==> src/rtl/dmem_responder_pkg.sv <==
// y86_mem_pkg: shared definitions for the Y86 data-memory responder.
//   - dmr_state_t   : responder FSM states (IDLE, ACCESS, DRAIN, DONE)
//   - QWORD_BYTES   : bytes per Y86 quadword transfer
//   - DEFAULT_MEM_AW: default byte-address width of the backing RAM
package y86_mem_pkg;

  localparam int unsigned QWORD_BYTES    = 8;
  localparam int unsigned DEFAULT_MEM_AW = 12;

  typedef enum logic [1:0] {
    DMR_IDLE   = 2'd0,
    DMR_ACCESS = 2'd1,
    DMR_DRAIN  = 2'd2,
    DMR_DONE   = 2'd3
  } dmr_state_t;

endpackage

==> src/rtl/dmem_responder_if.sv <==
// dmem_responder_if: quadword data-memory handshake between the microcoded
// control unit / datapath (master) and the memory responder (slave).
//   dmem_read/dmem_write : request strobes, held until DMemReady
//   dmem_addr            : quadword byte address (valE)
//   dmem_wdata           : write data (valA)
//   dmem_rdata           : read result (valM)
//   DMemReady            : one-cycle completion pulse
//   dmem_error           : request rejected, valid with DMemReady
interface dmem_responder_if;

  logic        dmem_read;
  logic        dmem_write;
  logic [63:0] dmem_addr;
  logic [63:0] dmem_wdata;
  logic [63:0] dmem_rdata;
  logic        DMemReady;
  logic        dmem_error;

  modport master (
    output dmem_read, dmem_write, dmem_addr, dmem_wdata,
    input  dmem_rdata, DMemReady, dmem_error
  );

  modport slave (
    input  dmem_read, dmem_write, dmem_addr, dmem_wdata,
    output dmem_rdata, DMemReady, dmem_error
  );

endinterface

==> src/rtl/dmem_responder.sv <==
// dmem_responder: performs one 64-bit little-endian quadword read or write
// as eight sequential byte accesses on a byte-wide synchronous RAM
// (1-cycle read latency), then pulses DMemReady for one cycle.
// Ports:
//   clk, reset  : clock, synchronous active-high reset
//   bus (slave) : quadword request/response handshake
//   mem_addr    : RAM byte address
//   mem_wdata   : RAM write byte
//   mem_we      : RAM write enable
//   mem_rdata   : RAM read byte, valid one cycle after mem_addr
// All outputs are registered.
module dmem_responder
  import y86_mem_pkg::*;
#(
  parameter int unsigned MEM_AW    = DEFAULT_MEM_AW,
  parameter int unsigned MEM_BYTES = 2 ** DEFAULT_MEM_AW
) (
  input  logic              clk,
  input  logic              reset,
  dmem_responder_if.slave   bus,
  output logic [MEM_AW-1:0] mem_addr,
  output logic [7:0]        mem_wdata,
  output logic              mem_we,
  input  logic [7:0]        mem_rdata
);

  localparam logic [64:0] LAST_BYTE = 65'(MEM_BYTES) - 65'd1;
  localparam logic [64:0] QW_SPAN   = 65'(QWORD_BYTES - 1);
  localparam logic [2:0]  LAST_IDX  = 3'(QWORD_BYTES - 1);

  dmr_state_t  state;
  logic [2:0]  idx;
  logic        is_write;
  // Byte 0 goes straight to mem_wdata on acceptance; only bytes 1..7 are kept.
  logic [55:0] wdata_hi;

  logic        req_bad;
  logic [2:0]  idx_prev;

  always_comb begin
    // 65-bit sum so addresses near 2**64 cannot wrap past the range check.
    req_bad  = (bus.dmem_read && bus.dmem_write) ||
               (({1'b0, bus.dmem_addr} + QW_SPAN) > LAST_BYTE);
    idx_prev = idx - 3'd1;
  end

  always_ff @(posedge clk) begin
    if (reset) begin
      state          <= DMR_IDLE;
      idx            <= '0;
      is_write       <= 1'b0;
      wdata_hi       <= '0;
      mem_addr       <= '0;
      mem_wdata      <= '0;
      mem_we         <= 1'b0;
      bus.dmem_rdata <= '0;
      bus.DMemReady  <= 1'b0;
      bus.dmem_error <= 1'b0;
    end else begin
      case (state)
        DMR_IDLE: begin
          if (bus.dmem_read || bus.dmem_write) begin
            if (req_bad) begin
              state          <= DMR_DONE;
              bus.DMemReady  <= 1'b1;
              bus.dmem_error <= 1'b1;
            end else begin
              state    <= DMR_ACCESS;
              idx      <= '0;
              is_write <= bus.dmem_write;
              wdata_hi <= bus.dmem_wdata[63:8];
              mem_addr <= bus.dmem_addr[MEM_AW-1:0];
              mem_we   <= bus.dmem_write;
              if (bus.dmem_write) begin
                mem_wdata <= bus.dmem_wdata[7:0];
              end
            end
          end
        end

        DMR_ACCESS: begin
          // RAM returns the byte addressed in the previous cycle.
          if (!is_write && idx != 3'd0) begin
            bus.dmem_rdata[{idx_prev, 3'b000} +: 8] <= mem_rdata;
          end
          if (idx == LAST_IDX) begin
            mem_we <= 1'b0;
            if (is_write) begin
              state         <= DMR_DONE;
              bus.DMemReady <= 1'b1;
            end else begin
              state <= DMR_DRAIN;
            end
          end else begin
            idx      <= idx + 3'd1;
            mem_addr <= mem_addr + MEM_AW'(1);
            if (is_write) begin
              // wdata_hi byte k holds quadword byte k+1.
              mem_wdata <= wdata_hi[{idx, 3'b000} +: 8];
            end
          end
        end

        DMR_DRAIN: begin
          bus.dmem_rdata[63:56] <= mem_rdata;
          state                 <= DMR_DONE;
          bus.DMemReady         <= 1'b1;
        end

        DMR_DONE: begin
          bus.DMemReady  <= 1'b0;
          bus.dmem_error <= 1'b0;
          state          <= DMR_IDLE;
        end

        default: state <= DMR_IDLE;
      endcase
    end
  end

endmodule

==> src/flat_wrapper.sv <==
// flat-port wrapper written by rule: the top's interface ports become plain ports
module dmem_responder_flat import y86_mem_pkg::*;
#(
  parameter int unsigned MEM_AW    = DEFAULT_MEM_AW,
  parameter int unsigned MEM_BYTES = 2 ** DEFAULT_MEM_AW
)
  (clk, reset, mem_addr, mem_wdata, mem_we, mem_rdata, bus_dmem_read, bus_dmem_write, bus_dmem_addr, bus_dmem_wdata, bus_dmem_rdata, bus_DMemReady, bus_dmem_error);
  dmem_responder_if bus_i ();
  input  logic clk;
  input  logic reset;
  output logic [MEM_AW-1:0] mem_addr;
  output logic [7:0] mem_wdata;
  output logic mem_we;
  input  logic [7:0] mem_rdata;
  input wire logic [$bits(bus_i.dmem_read)-1:0] bus_dmem_read;
  input wire logic [$bits(bus_i.dmem_write)-1:0] bus_dmem_write;
  input wire logic [$bits(bus_i.dmem_addr)-1:0] bus_dmem_addr;
  input wire logic [$bits(bus_i.dmem_wdata)-1:0] bus_dmem_wdata;
  output wire logic [$bits(bus_i.dmem_rdata)-1:0] bus_dmem_rdata;
  output wire logic [$bits(bus_i.DMemReady)-1:0] bus_DMemReady;
  output wire logic [$bits(bus_i.dmem_error)-1:0] bus_dmem_error;
  assign bus_i.dmem_read = bus_dmem_read;
  assign bus_i.dmem_write = bus_dmem_write;
  assign bus_i.dmem_addr = bus_dmem_addr;
  assign bus_i.dmem_wdata = bus_dmem_wdata;
  assign bus_dmem_rdata = bus_i.dmem_rdata;
  assign bus_DMemReady = bus_i.DMemReady;
  assign bus_dmem_error = bus_i.dmem_error;
  dmem_responder #(.MEM_AW(MEM_AW), .MEM_BYTES(MEM_BYTES)) u_core (.clk(clk), .reset(reset), .bus(bus_i), .mem_addr(mem_addr), .mem_wdata(mem_wdata), .mem_we(mem_we), .mem_rdata(mem_rdata));
endmodule
==> config.mk <==
export PLATFORM = ihp-sg13g2
export DESIGN_NAME = dmem_responder_flat
export DESIGN_NICKNAME = d
export VERILOG_FILES = /design/src/rtl/dmem_responder_pkg.sv /design/src/rtl/dmem_responder_if.sv /design/src/rtl/dmem_responder.sv /design/src/flat_wrapper.sv
export SDC_FILE = /design/constraint.sdc
export NUM_CORES = 1
export LEC_CHECK = 0
export BUFFER_PORTS_ARGS = -buffer_cell sg13g2_buf_2
export CAP_MARGIN = 20
export CORE_MARGIN = 18
export CORE_UTILIZATION = 38
export CTS_CLUSTER_DIAMETER = 80
export CTS_CLUSTER_SIZE = 6
export DETAILED_ROUTE_END_ITERATION = 6
export HOLD_SLACK_MARGIN = 0.06
export MAX_ROUTING_LAYER = Metal4
export SLEW_MARGIN = 25
export SYNTH_ARGS = -nofsm -noshare
export SYNTH_HDL_FRONTEND = slang
export SYNTH_SLANG_ARGS = --single-unit
==> constraint.sdc <==
create_clock -name clk -period 2.46 [get_ports clk]
set_input_delay 0.246 -clock clk [delete_from_list [all_inputs] [get_ports clk]]
set_output_delay 0.246 -clock clk [all_outputs]
set_load 0.005 [all_outputs]
==> results of run 1 <==
## stage by stage
stage	util (%)	setup slack [ns]	setup TNS, ns
3_5_place_dp	45.4	-0.153	-1.38
4_1_cts	50.8	0.224	0
6_report	51.0	0.210	0
2_1_floorplan	-	0.390	0
5_1_grt	51.0	0.00417	0
3_3_place_gp	45.4	-0.0260	-0.177
## logic make-up after synthesis
kind of cell / after synthesis / synth area share (%)
AOI/OAI and AO/OA: 222 / 13.8
xor gates and xnor gates: 12 / 1.08
buffers and inverters: 110 / 7.02
DFF: 149 / 45.3
muxes: 32 / 4.60
other: 1 / 0.0451
and+or+nand+nor: 489 / 28.1
## power by group
group / switching, mW / internal, mW / total [mW]
clock: 0.863 / 1.94 / 2.80
sequential: 0.0335 / 3.36 / 3.39
combinational: 0.285 / 0.277 / 0.562
## layout make-up
class                           instances  share of cell area [%]
Sequential cell                       149                    34.2
Clock inverter                         11                   0.280
Timing Repair Buffer                  373                    17.0
Multi-Input combinational cell        755                    35.9
Tie cell                              149                    5.06
Clock buffer                           49                    7.04
Inverter                               23                   0.586
## layer usage
layer / routed length (um) / vias up / track usage, %
Metal5: 0 / - / -
Metal4: 1220 / 0 / 0.232
Metal3: 17800 / 190 / 14.3
Metal2: 21100 / 3832 / 22.8
Metal1: - / 4490 / -
## cell usage in the layout (no fill, tap or decap), types with 34 or more instances in the layout
cell / n
nand2_1: 163
buf_1: 86
inv_1: 34
nand2b_1: 74
buf_2: 235
nor2_1: 48
nand3b_1: 59
dfrbpq_1: 149
a21oi_1: 84
tiehi: 149
buf_8: 37
o21ai_1: 79
dlygate4sd3_1: 47
nor3_1: 34
## final timing paths
kind,slack [ns],cells past startpoint,end
max,0.21,16,u_core.mem_addr[9]
min,0.07,3,u_core.wdata_hi[3]
max reg2reg,0.77,11,u_core.mem_addr[9]
min reg2reg,0.29,2,u_core.bus.DMemReady
## flip-flops by register name, indices dropped and copies added, names as in the netlist
signal and flops:
u_core.bus.DMemReady 1, u_core.bus.dmem_error 1, u_core.bus.dmem_rdata 64, u_core.idx 3, u_core.is_write 1, u_core.mem_addr 12, u_core.mem_wdata 8, u_core.mem_we 1
u_core.state 2, u_core.wdata_hi 56
## timing repair
action,CTS,global route
endpoints found under the hold margin,44,3
hold buffers,44,3
resized for setup,0,0
## tightest hold or removal path, delay by kind of cell
kind            cells  cell delay (ns)
buf+inv             1             0.06
simple gates        1             0.05
compound gates      1             0.04
==> flow_summary.ini, run 1 <==
[synth]
synth_ff_type = dfrbpq_1
synth_cells = 1015
syn_avg_cell_area_um2 = 15.9
yosys_warnings = 1
synthesis.area_um2 = 16100
synth_top_area_share_pct = 45.3
synth-seq-cells = 149
synth_seq_area_share_pct = 45.3
yosysMostFrequentCell = nand2_1
yosysTopAreaCell = dfrbpq_1
netlist_top_cells_area = dfrbpq_1 45%, nand2_1 7.3%, a21oi_1 4.7%
synthTopCellsByCount = 163 x nand2_1, 149 x dfrbpq_1, 84 x a21oi_1
ys_types = 35

[sta]
timing.hold.ws_ns = 0.0651
finalCritPeriodShare_pct = 91.5
period_minus_slack_ns = 2.25
skew_ns = 0.00731
tightestPinTransition_ns = 0.479
rsz0062_at_grt = no
hold_violations = 0
drv_fanout = 1
fmax_ghz = 0.444
setup_viol = 0
drv_slew = 0
slew_headroom_pct = 80.9

[clock_tree]
h-tree-depth = 5
cts_setup_buffers = 0
clock-sinks = 149
cts_buffers = 49
clk_pin_slew_ns = 0.03
cts_root_buf = buf_8
cts_tree = built
clkLatencyLatePin_ns = 0.37
cts_max_path_buffers = 3

[power]
p_leak_nw = 1410
p_total_mw = 6.76
powerDensity_nw_per_um2 = 316
ir_worst_vdd_uv = 13000

[floorplan]
die_h_um = 242
die_area_um2 = 58500
initial_utilization_pct = 38.4
taps = 0
core_um2 = 41900
rows = 54
die_width_um = 242
ios = 227

[place]
io_buffers = 226
placedCellCount = 1402
hpwl_um = 31800
place_area_um2 = 19000
gp_congestion = 0.664

[global_route]
grt_pass1_wl_um = 61600
grt_max_degree = 17
grt_pass1_vias = 8809
antenna_found_initial = 0
grt_use_total_pct = 12.6
grt-ovfl-total = 0

[worst_setup_path]
cp_slowest_cell = and4_1
cp_cell_sequence = buf_2, nand4_1, nor4_2, buf_4, and4_1, nand3_1, a221oi_1, nand4_1, buf_1, nor4_2, buf_8, buf_2, buf_8, buf_1, nor3_1, a21o_1
critPathArrivalTime_ns = 2.50
crit_buf_inv = 7
start_kind = primary input
worstReg2RegStart = u_core.state[0]
end_kind = register
crit_family = simple AND/OR/NAND/NOR gates
crit_type = in2reg
worstPathMaxFanout = 8
startpoint = bus_dmem_addr[4]
worstPathRequired_ns = 2.71
cpPeakStageDelay_ns = 0.22

[status]
status = finished, violations left
violations = max-fanout violations

[flow_run]
maxCapViolations = 0

[routing]
finalWirelength_um = 40200
num_vias = 8512
drt_iter0_drc = 534
first_pass_iters = 5
wl_per_cell_um = 26.6
drc = 0
postRouteAntennaNets = 0
via_per_inst = 5.64

[worst_hold_path]
hp-class = in2reg
hp-start = bus_dmem_wdata[11]

[layout]
seqCellArea_um2 = 7300
multi_input_area_um2 = 7670
diodes = 0
drive_above_1_share_pct = 19.6
instances_no_fill = 1509
nets = 1640
area_growth_pct = 32.7
fillers = 2447
fin_area_um2 = 21400
Power figures use the tool's default switching activity.
==> run 2, diff against run 1 <==
==> constraint.sdc (replaced) <==
create_clock -name clk -period 2.2 [get_ports clk]
set_input_delay 0.22 -clock clk [delete_from_list [all_inputs] [get_ports clk]]
set_output_delay 0.22 -clock clk [all_outputs]
set_load 0.005 [all_outputs]
==> run 2 against run 1 <==
Against the previous run: the run still ends with max-fanout violations unresolved; global-route usage about the same; total power grew 12%; clock power grew 13%; critical path depth stayed put; die area did not move; via count rose by 0.95%; non-clock buffer count rose by 60; routed wire length grew 0.76%; cell count increased by 4.0%; worst setup slack got worse by 0.076 ns; register-to-register slack worse by 0.19 ns; critical path type unchanged; critical endpoint is now u_core.wdata_hi[28]; highest routed layer unchanged.
==> flow_summary.ini, run 2 (synthesis gave the netlist of run 1 again) <==
[power]
p_leak_nw = 1370
ir_worst_vdd_uv = 6500
swShare_pct = 17.6
switching_power_mw = 1.34
internal-power_mw = 6.25
powerDensity_nw_per_um2 = 343
comb_power_share_pct = 8.5
p_clk_share_pct = 41.5
pwr-share-seq_pct = 50.0

[worst_setup_path]
cp_slowest_cell = and3_1
crit_type = in2reg
worstPathRequired_ns = 2.44
cp_cell_sequence = buf_2, nand4_1, nor4_2, buf_8, and3_1, nand4_1, a221oi_1, nand4_1, buf_2, nor4_2, buf_1, buf_8, buf_8, buf_1, nand3b_1, o21ai_1
crit_buf_inv = 7
critPathArrivalTime_ns = 2.30
cpPeakStageDelay_ns = 0.20
crit_family = simple AND/OR/NAND/NOR gates
worstReg2RegStart = u_core.state[0]
start_kind = primary input
r2r_setup_slack_ns = 0.58
r2r_cells = 6
rr_endpoint = u_core.bus.dmem_rdata[17]
worstPathMaxFanout = 8
end_kind = register

[clock_tree]
clk_pin_slew_ns = 0.03
cts_tree = built
cts_root_buf = buf_8
cts_max_path_buffers = 3
clock-sinks = 149
clkLatencyLatePin_ns = 0.37
cts_buffers = 49
h-tree-depth = 5

[layout]
largest-register = u_core.bus.dmem_rdata
drive_above_1_share_pct = 20.2
fillers = 2433
nets = 1700
diodes = 0
largest_register_ffs = 64
area_growth_pct = 37.3
layout_commonest_cell = buf_2
reg.largest.list = u_core.bus.dmem_rdata (64), u_core.wdata_hi (56), u_core.mem_addr (12)
fin_area_um2 = 22100
layout_common_cells = 244 x buf_2, 163 x nand2_1, 149 x dfrbpq_1, 149 x tiehi, 116 x buf_1

[global_route]
grt_max_degree = 17
grt_pass1_vias = 8967
antenna_found_initial = 0
grt-ovfl-total = 0
grt_pass1_wl_um = 62000
grt_use_total_pct = 12.6

[place]
hpwl_um = 32200
io_buffers = 226
place_area_um2 = 19600
gp_congestion = 0.665

[status]
status = finished, violations left
violations = max-fanout violations

[sta]
drv_slew = 0
setup_tns_ns = 0
hold_violations = 0
setup_viol = 0
tightestPinTransition_ns = 0.456
rsz0062_at_grt = yes
drv_fanout = 1
fmax_ghz = 0.484
skew_ns = 0.0163
period_minus_slack_ns = 2.07
finalCritPeriodShare_pct = 93.9
slew_headroom_pct = 81.8

[floorplan]
die_h_um = 242
core_um2 = 41900
die_area_um2 = 58500
taps = 0
die_width_um = 242
ios = 227
rows = 54
initial_utilization_pct = 38.4

[routing]
via_per_inst = 5.48
finalWirelength_um = 40500
num_vias = 8593
drt_iter0_drc = 577
wl_per_cell_um = 25.8
first_pass_iters = 5
drc = 0
postRouteAntennaNets = 0

[worst_hold_path]
hold_end = u_core.wdata_hi[26]
whs_path_depth = 3
hp-start = bus_dmem_wdata[34]
hp-class = in2reg

[flow_run]
maxCapViolations = 0
-- run 2: cell count changes in the layout (fill, tap and decap cells not counted), sizes merged --
| cell | change |
|---|---|
| buf | +51 |
| dlygate4sd3 | +9 |
-- run 2: worst min-delay path, cell delays in order --
cell and delay, ns:
buf_2 0.07, nand3b_1 0.07, o21ai_1 0.05
-- run 2: cell type report --
class	count	area, um^2	area share, %
multi-input combinational	755	7670	34.7
sequential	149	7300	33.0
timing repair buffer	433	4370	19.8
clock buffer	49	1500	6.81
tie	149	1080	4.89
inverter	23	125	0.566
clock inverter	11	59.9	0.271
-- run 2: power groups by stage --
stage	logic (mW)	clock network [mW]	registers, mW
2_1_floorplan	0.341	0	3.81
3_3_place_gp	0.578	0	3.83
3_5_place_dp	0.582	0	3.83
4_1_cts	0.643	3.19	3.80
5_1_grt	0.711	3.32	3.80
6_report	0.647	3.15	3.79
-- run 2: what timing repair did --
item,CTS,global route
hold buffers,55,1
gates resized for setup,0,4
setup buffers,0,2
setup endpoints to repair,0,7
hold endpoints to repair,55,1
-- run 2: layer usage --
layer / routed length [um] / share of wire (%) / track usage (%) / up-vias
Metal1: - / - / - / 4610
Metal2: 22000 / 54 / 23.0 / 3854
Metal3: 17800 / 44 / 14.4 / 129
Metal4: 740 / 1.8 / 0 / 0
Metal5: 0 / 0 / - / -
-- run 2: worst max path at each step --
stage                            from             endpoint  slack, ns  cells past startpoint
floorplan            bus_dmem_addr[4]  u_core.wdata_hi[43]       0.16                     15
CTS                  bus_dmem_addr[4]  u_core.wdata_hi[49]       0.06                     15
detailed placement   bus_dmem_addr[4]  u_core.wdata_hi[49]      -0.32                     15
global placement    bus_dmem_addr[13]  u_core.wdata_hi[54]      -0.16                     14
global route        bus_dmem_addr[10]   u_core.wdata_hi[4]     -0.007                     16
finish               bus_dmem_addr[4]  u_core.wdata_hi[28]       0.13                     16
-- run 2: stage by stage --
step                      setup WS (ns)  util (%)  std cells  hold WS [ns]  power, mW
after floorplan                   0.156         -       1163         0.270       4.15
after global placement           -0.162      46.7       1450         0.276       4.40
after detailed placement         -0.317      46.7       1451         0.286       4.41
after CTS                        0.0641      52.6       1566        0.0602       7.63
after global routing           -0.00695      52.7       1569        0.0741       7.83
final                             0.134      52.7       1569        0.0730       7.59
==> run 3, diff against run 2 <==
==> constraint.sdc (replaced) <==
create_clock -name clk -period 2.6 [get_ports clk]
set_input_delay 0.26 -clock clk [delete_from_list [all_inputs] [get_ports clk]]
set_output_delay 0.26 -clock clk [all_outputs]
set_load 0.005 [all_outputs]
==> run 3 against run 2 <==
Against the previous run: the run still ends with max-fanout violations unresolved; utilization down 2.3 points; worst setup slack better by 0.099 ns; non-clock buffer count down 71; routed wire length down 2.0%; design area down 4.4%.
==> flow_summary.ini, run 3 (synthesis gave the netlist of run 1 again) <==
[floorplan]
ios = 227
initial_utilization_pct = 38.4
die_h_um = 242
die_area_um2 = 58500
core_um2 = 41900
taps = 0
rows = 54
die_width_um = 242

[clock_tree]
clk_pin_slew_ns = 0.03
cts_tree = built
cts_root_buf = buf_8
cts_buffers = 49
cts_max_path_buffers = 3
clock-sinks = 149
clkLatencyLatePin_ns = 0.37
h-tree-depth = 5

[sta]
drv_slew = 0
rsz0062_at_grt = no
hold_violations = 0
fmax_ghz = 0.422
slew_headroom_pct = 80.7
setup_viol = 0
skew_ns = 0.00737
tightestPinTransition_ns = 0.483
finalCritPeriodShare_pct = 91.0
setup_ws_ns = 0.233
drv_fanout = 1
period_minus_slack_ns = 2.37

[layout]
final_util_pct = 50.4
largest-register = u_core.bus.dmem_rdata
layout_commonest_cell = buf_2
drive_above_1_share_pct = 19.8
layout_common_cells = 236 x buf_2, 163 x nand2_1, 149 x dfrbpq_1, 149 x tiehi, 91 x buf_1
seqCellArea_um2 = 7300
nets = 1629
area_growth_pct = 31.2
multi_input_area_um2 = 7670
fin_area_um2 = 21100
fillers = 2470
largest_register_ffs = 64
instances_no_fill = 1498
diodes = 0
reg.largest.list = u_core.bus.dmem_rdata (64), u_core.wdata_hi (56), u_core.mem_addr (12)

[worst_setup_path]
worstPathRequired_ns = 2.85
r2r_setup_slack_ns = 0.86
end_kind = register
start_kind = primary input
worstReg2RegStart = u_core.state[0]
critPathArrivalTime_ns = 2.62
rr_endpoint = u_core.wdata_hi[44]
crit_type = in2reg
worstPathMaxFanout = 8
r2r_cells = 11
startpoint = bus_dmem_addr[4]
crit_end = u_core.wdata_hi[44]

[global_route]
grt_pass1_wl_um = 59800
antenna_found_initial = 0
grt_use_total_pct = 12.3
grt_max_degree = 17
grt_pass1_vias = 8675
grt-ovfl-total = 0

[power]
p_total_mw = 6.38
p_leak_nw = 1410
comb_power_share_pct = 8.0
switching_power_mw = 1.12
p_clk_share_pct = 41.7
swShare_pct = 17.5
powerDensity_nw_per_um2 = 302
internal-power_mw = 5.26
pwr-share-seq_pct = 50.3
ir_worst_vdd_uv = 10800

[place]
placedCellCount = 1405
place_ws_ns = -0.112
io_buffers = 226
hpwl_um = 31500
place_area_um2 = 19000
gp_congestion = 0.680

[routing]
num_vias = 8366
via_per_inst = 5.58
wl_metal3_um = 17600
wl_per_cell_um = 26.5
finalWirelength_um = 39700
routed-wl-metal4_um = 784
drc = 0
wl_metal2_um = 21300
drt_iter0_drc = 439
postRouteAntennaNets = 0
first_pass_iters = 5

[worst_hold_path]
hp-class = in2reg

[status]
status = finished, violations left
violations = max-fanout violations

[flow_run]
maxCapViolations = 0
-- run 3: cell types whose count changed in the layout (fill, tap and decap cells not counted), sizes merged --
cell	delta
buf	-45
dlygate4sd3	-26
-- run 3: layer usage --
layer   up-vias  part of all wire (%)  global-route usage, %
Metal5        -                     0                      -
Metal4        0                   2.0                 0.0299
Metal1     4462                     -                      -
Metal3      136                    44                   14.1
Metal2     3768                    54                   22.3
-- run 3: power groups by stage --
stage	registers, mW	logic (mW)	clock network, mW
after floorplan	3.22	0.289	0
after global placement	3.24	0.479	0
after detailed placement	3.24	0.482	0
after CTS	3.21	0.508	2.68
after global routing	3.21	0.563	2.79
final	3.21	0.513	2.66
-- run 3: how the worst min path moves through the flow --
stage	cells after the start	slack (ns)	start	to
after floorplan	2	0.27	u_core.bus.DMemReady	u_core.bus.DMemReady
after global placement	2	0.28	u_core.bus.DMemReady	u_core.bus.DMemReady
after detailed placement	2	0.29	u_core.bus.DMemReady	u_core.bus.DMemReady
after CTS	3	0.06	bus_dmem_wdata[43]	u_core.wdata_hi[35]
after global routing	3	0.06	bus_dmem_wdata[32]	u_core.wdata_hi[24]
final	3	0.07	bus_dmem_wdata[47]	u_core.wdata_hi[39]
-- run 3: critical path, cell delays in order --
cell and delay [ns]:
buf_2 0.06, nand4_1 0.14, nor4_2 0.22, buf_2 0.18, and3_1 0.17, buf_1 0.12, buf_1 0.14, nand3_1 0.10
o21ai_1 0.11, nand4_1 0.13, buf_2 0.12, nor4_2 0.19, buf_8 0.15, buf_4 0.11, buf_2 0.08, buf_1 0.15
buf_1 0.12, o21ai_1 0.07
-- run 3: area by class of cell --
class / instances / share of cell area, %
Multi-Input combinational cell: 755 / 36.3
Sequential cell: 149 / 34.5
Timing Repair Buffer: 362 / 16.1
Clock buffer: 49 / 7.12
Tie cell: 149 / 5.12
Inverter: 23 / 0.593
Clock inverter: 11 / 0.283
-- run 3: timing repair --
| action | 4_1_cts | 5_1_grt |
|---|---|---|
| endpoints found under the setup margin | 0 | 4 |
| setup buffers | 0 | 3 |
| hold buffers | 27 | 3 |
| endpoints found under the hold margin | 27 | 3 |
| resized for setup | 0 | 0 |
-- run 3: stage by stage --
stage / hold slack (ns) / setup TNS [ns]
global route: 0.0611 / 0
global placement: 0.276 / 0
finish: 0.0699 / 0
floorplan: 0.270 / 0
detailed placement: 0.285 / -0.630
CTS: 0.0603 / 0
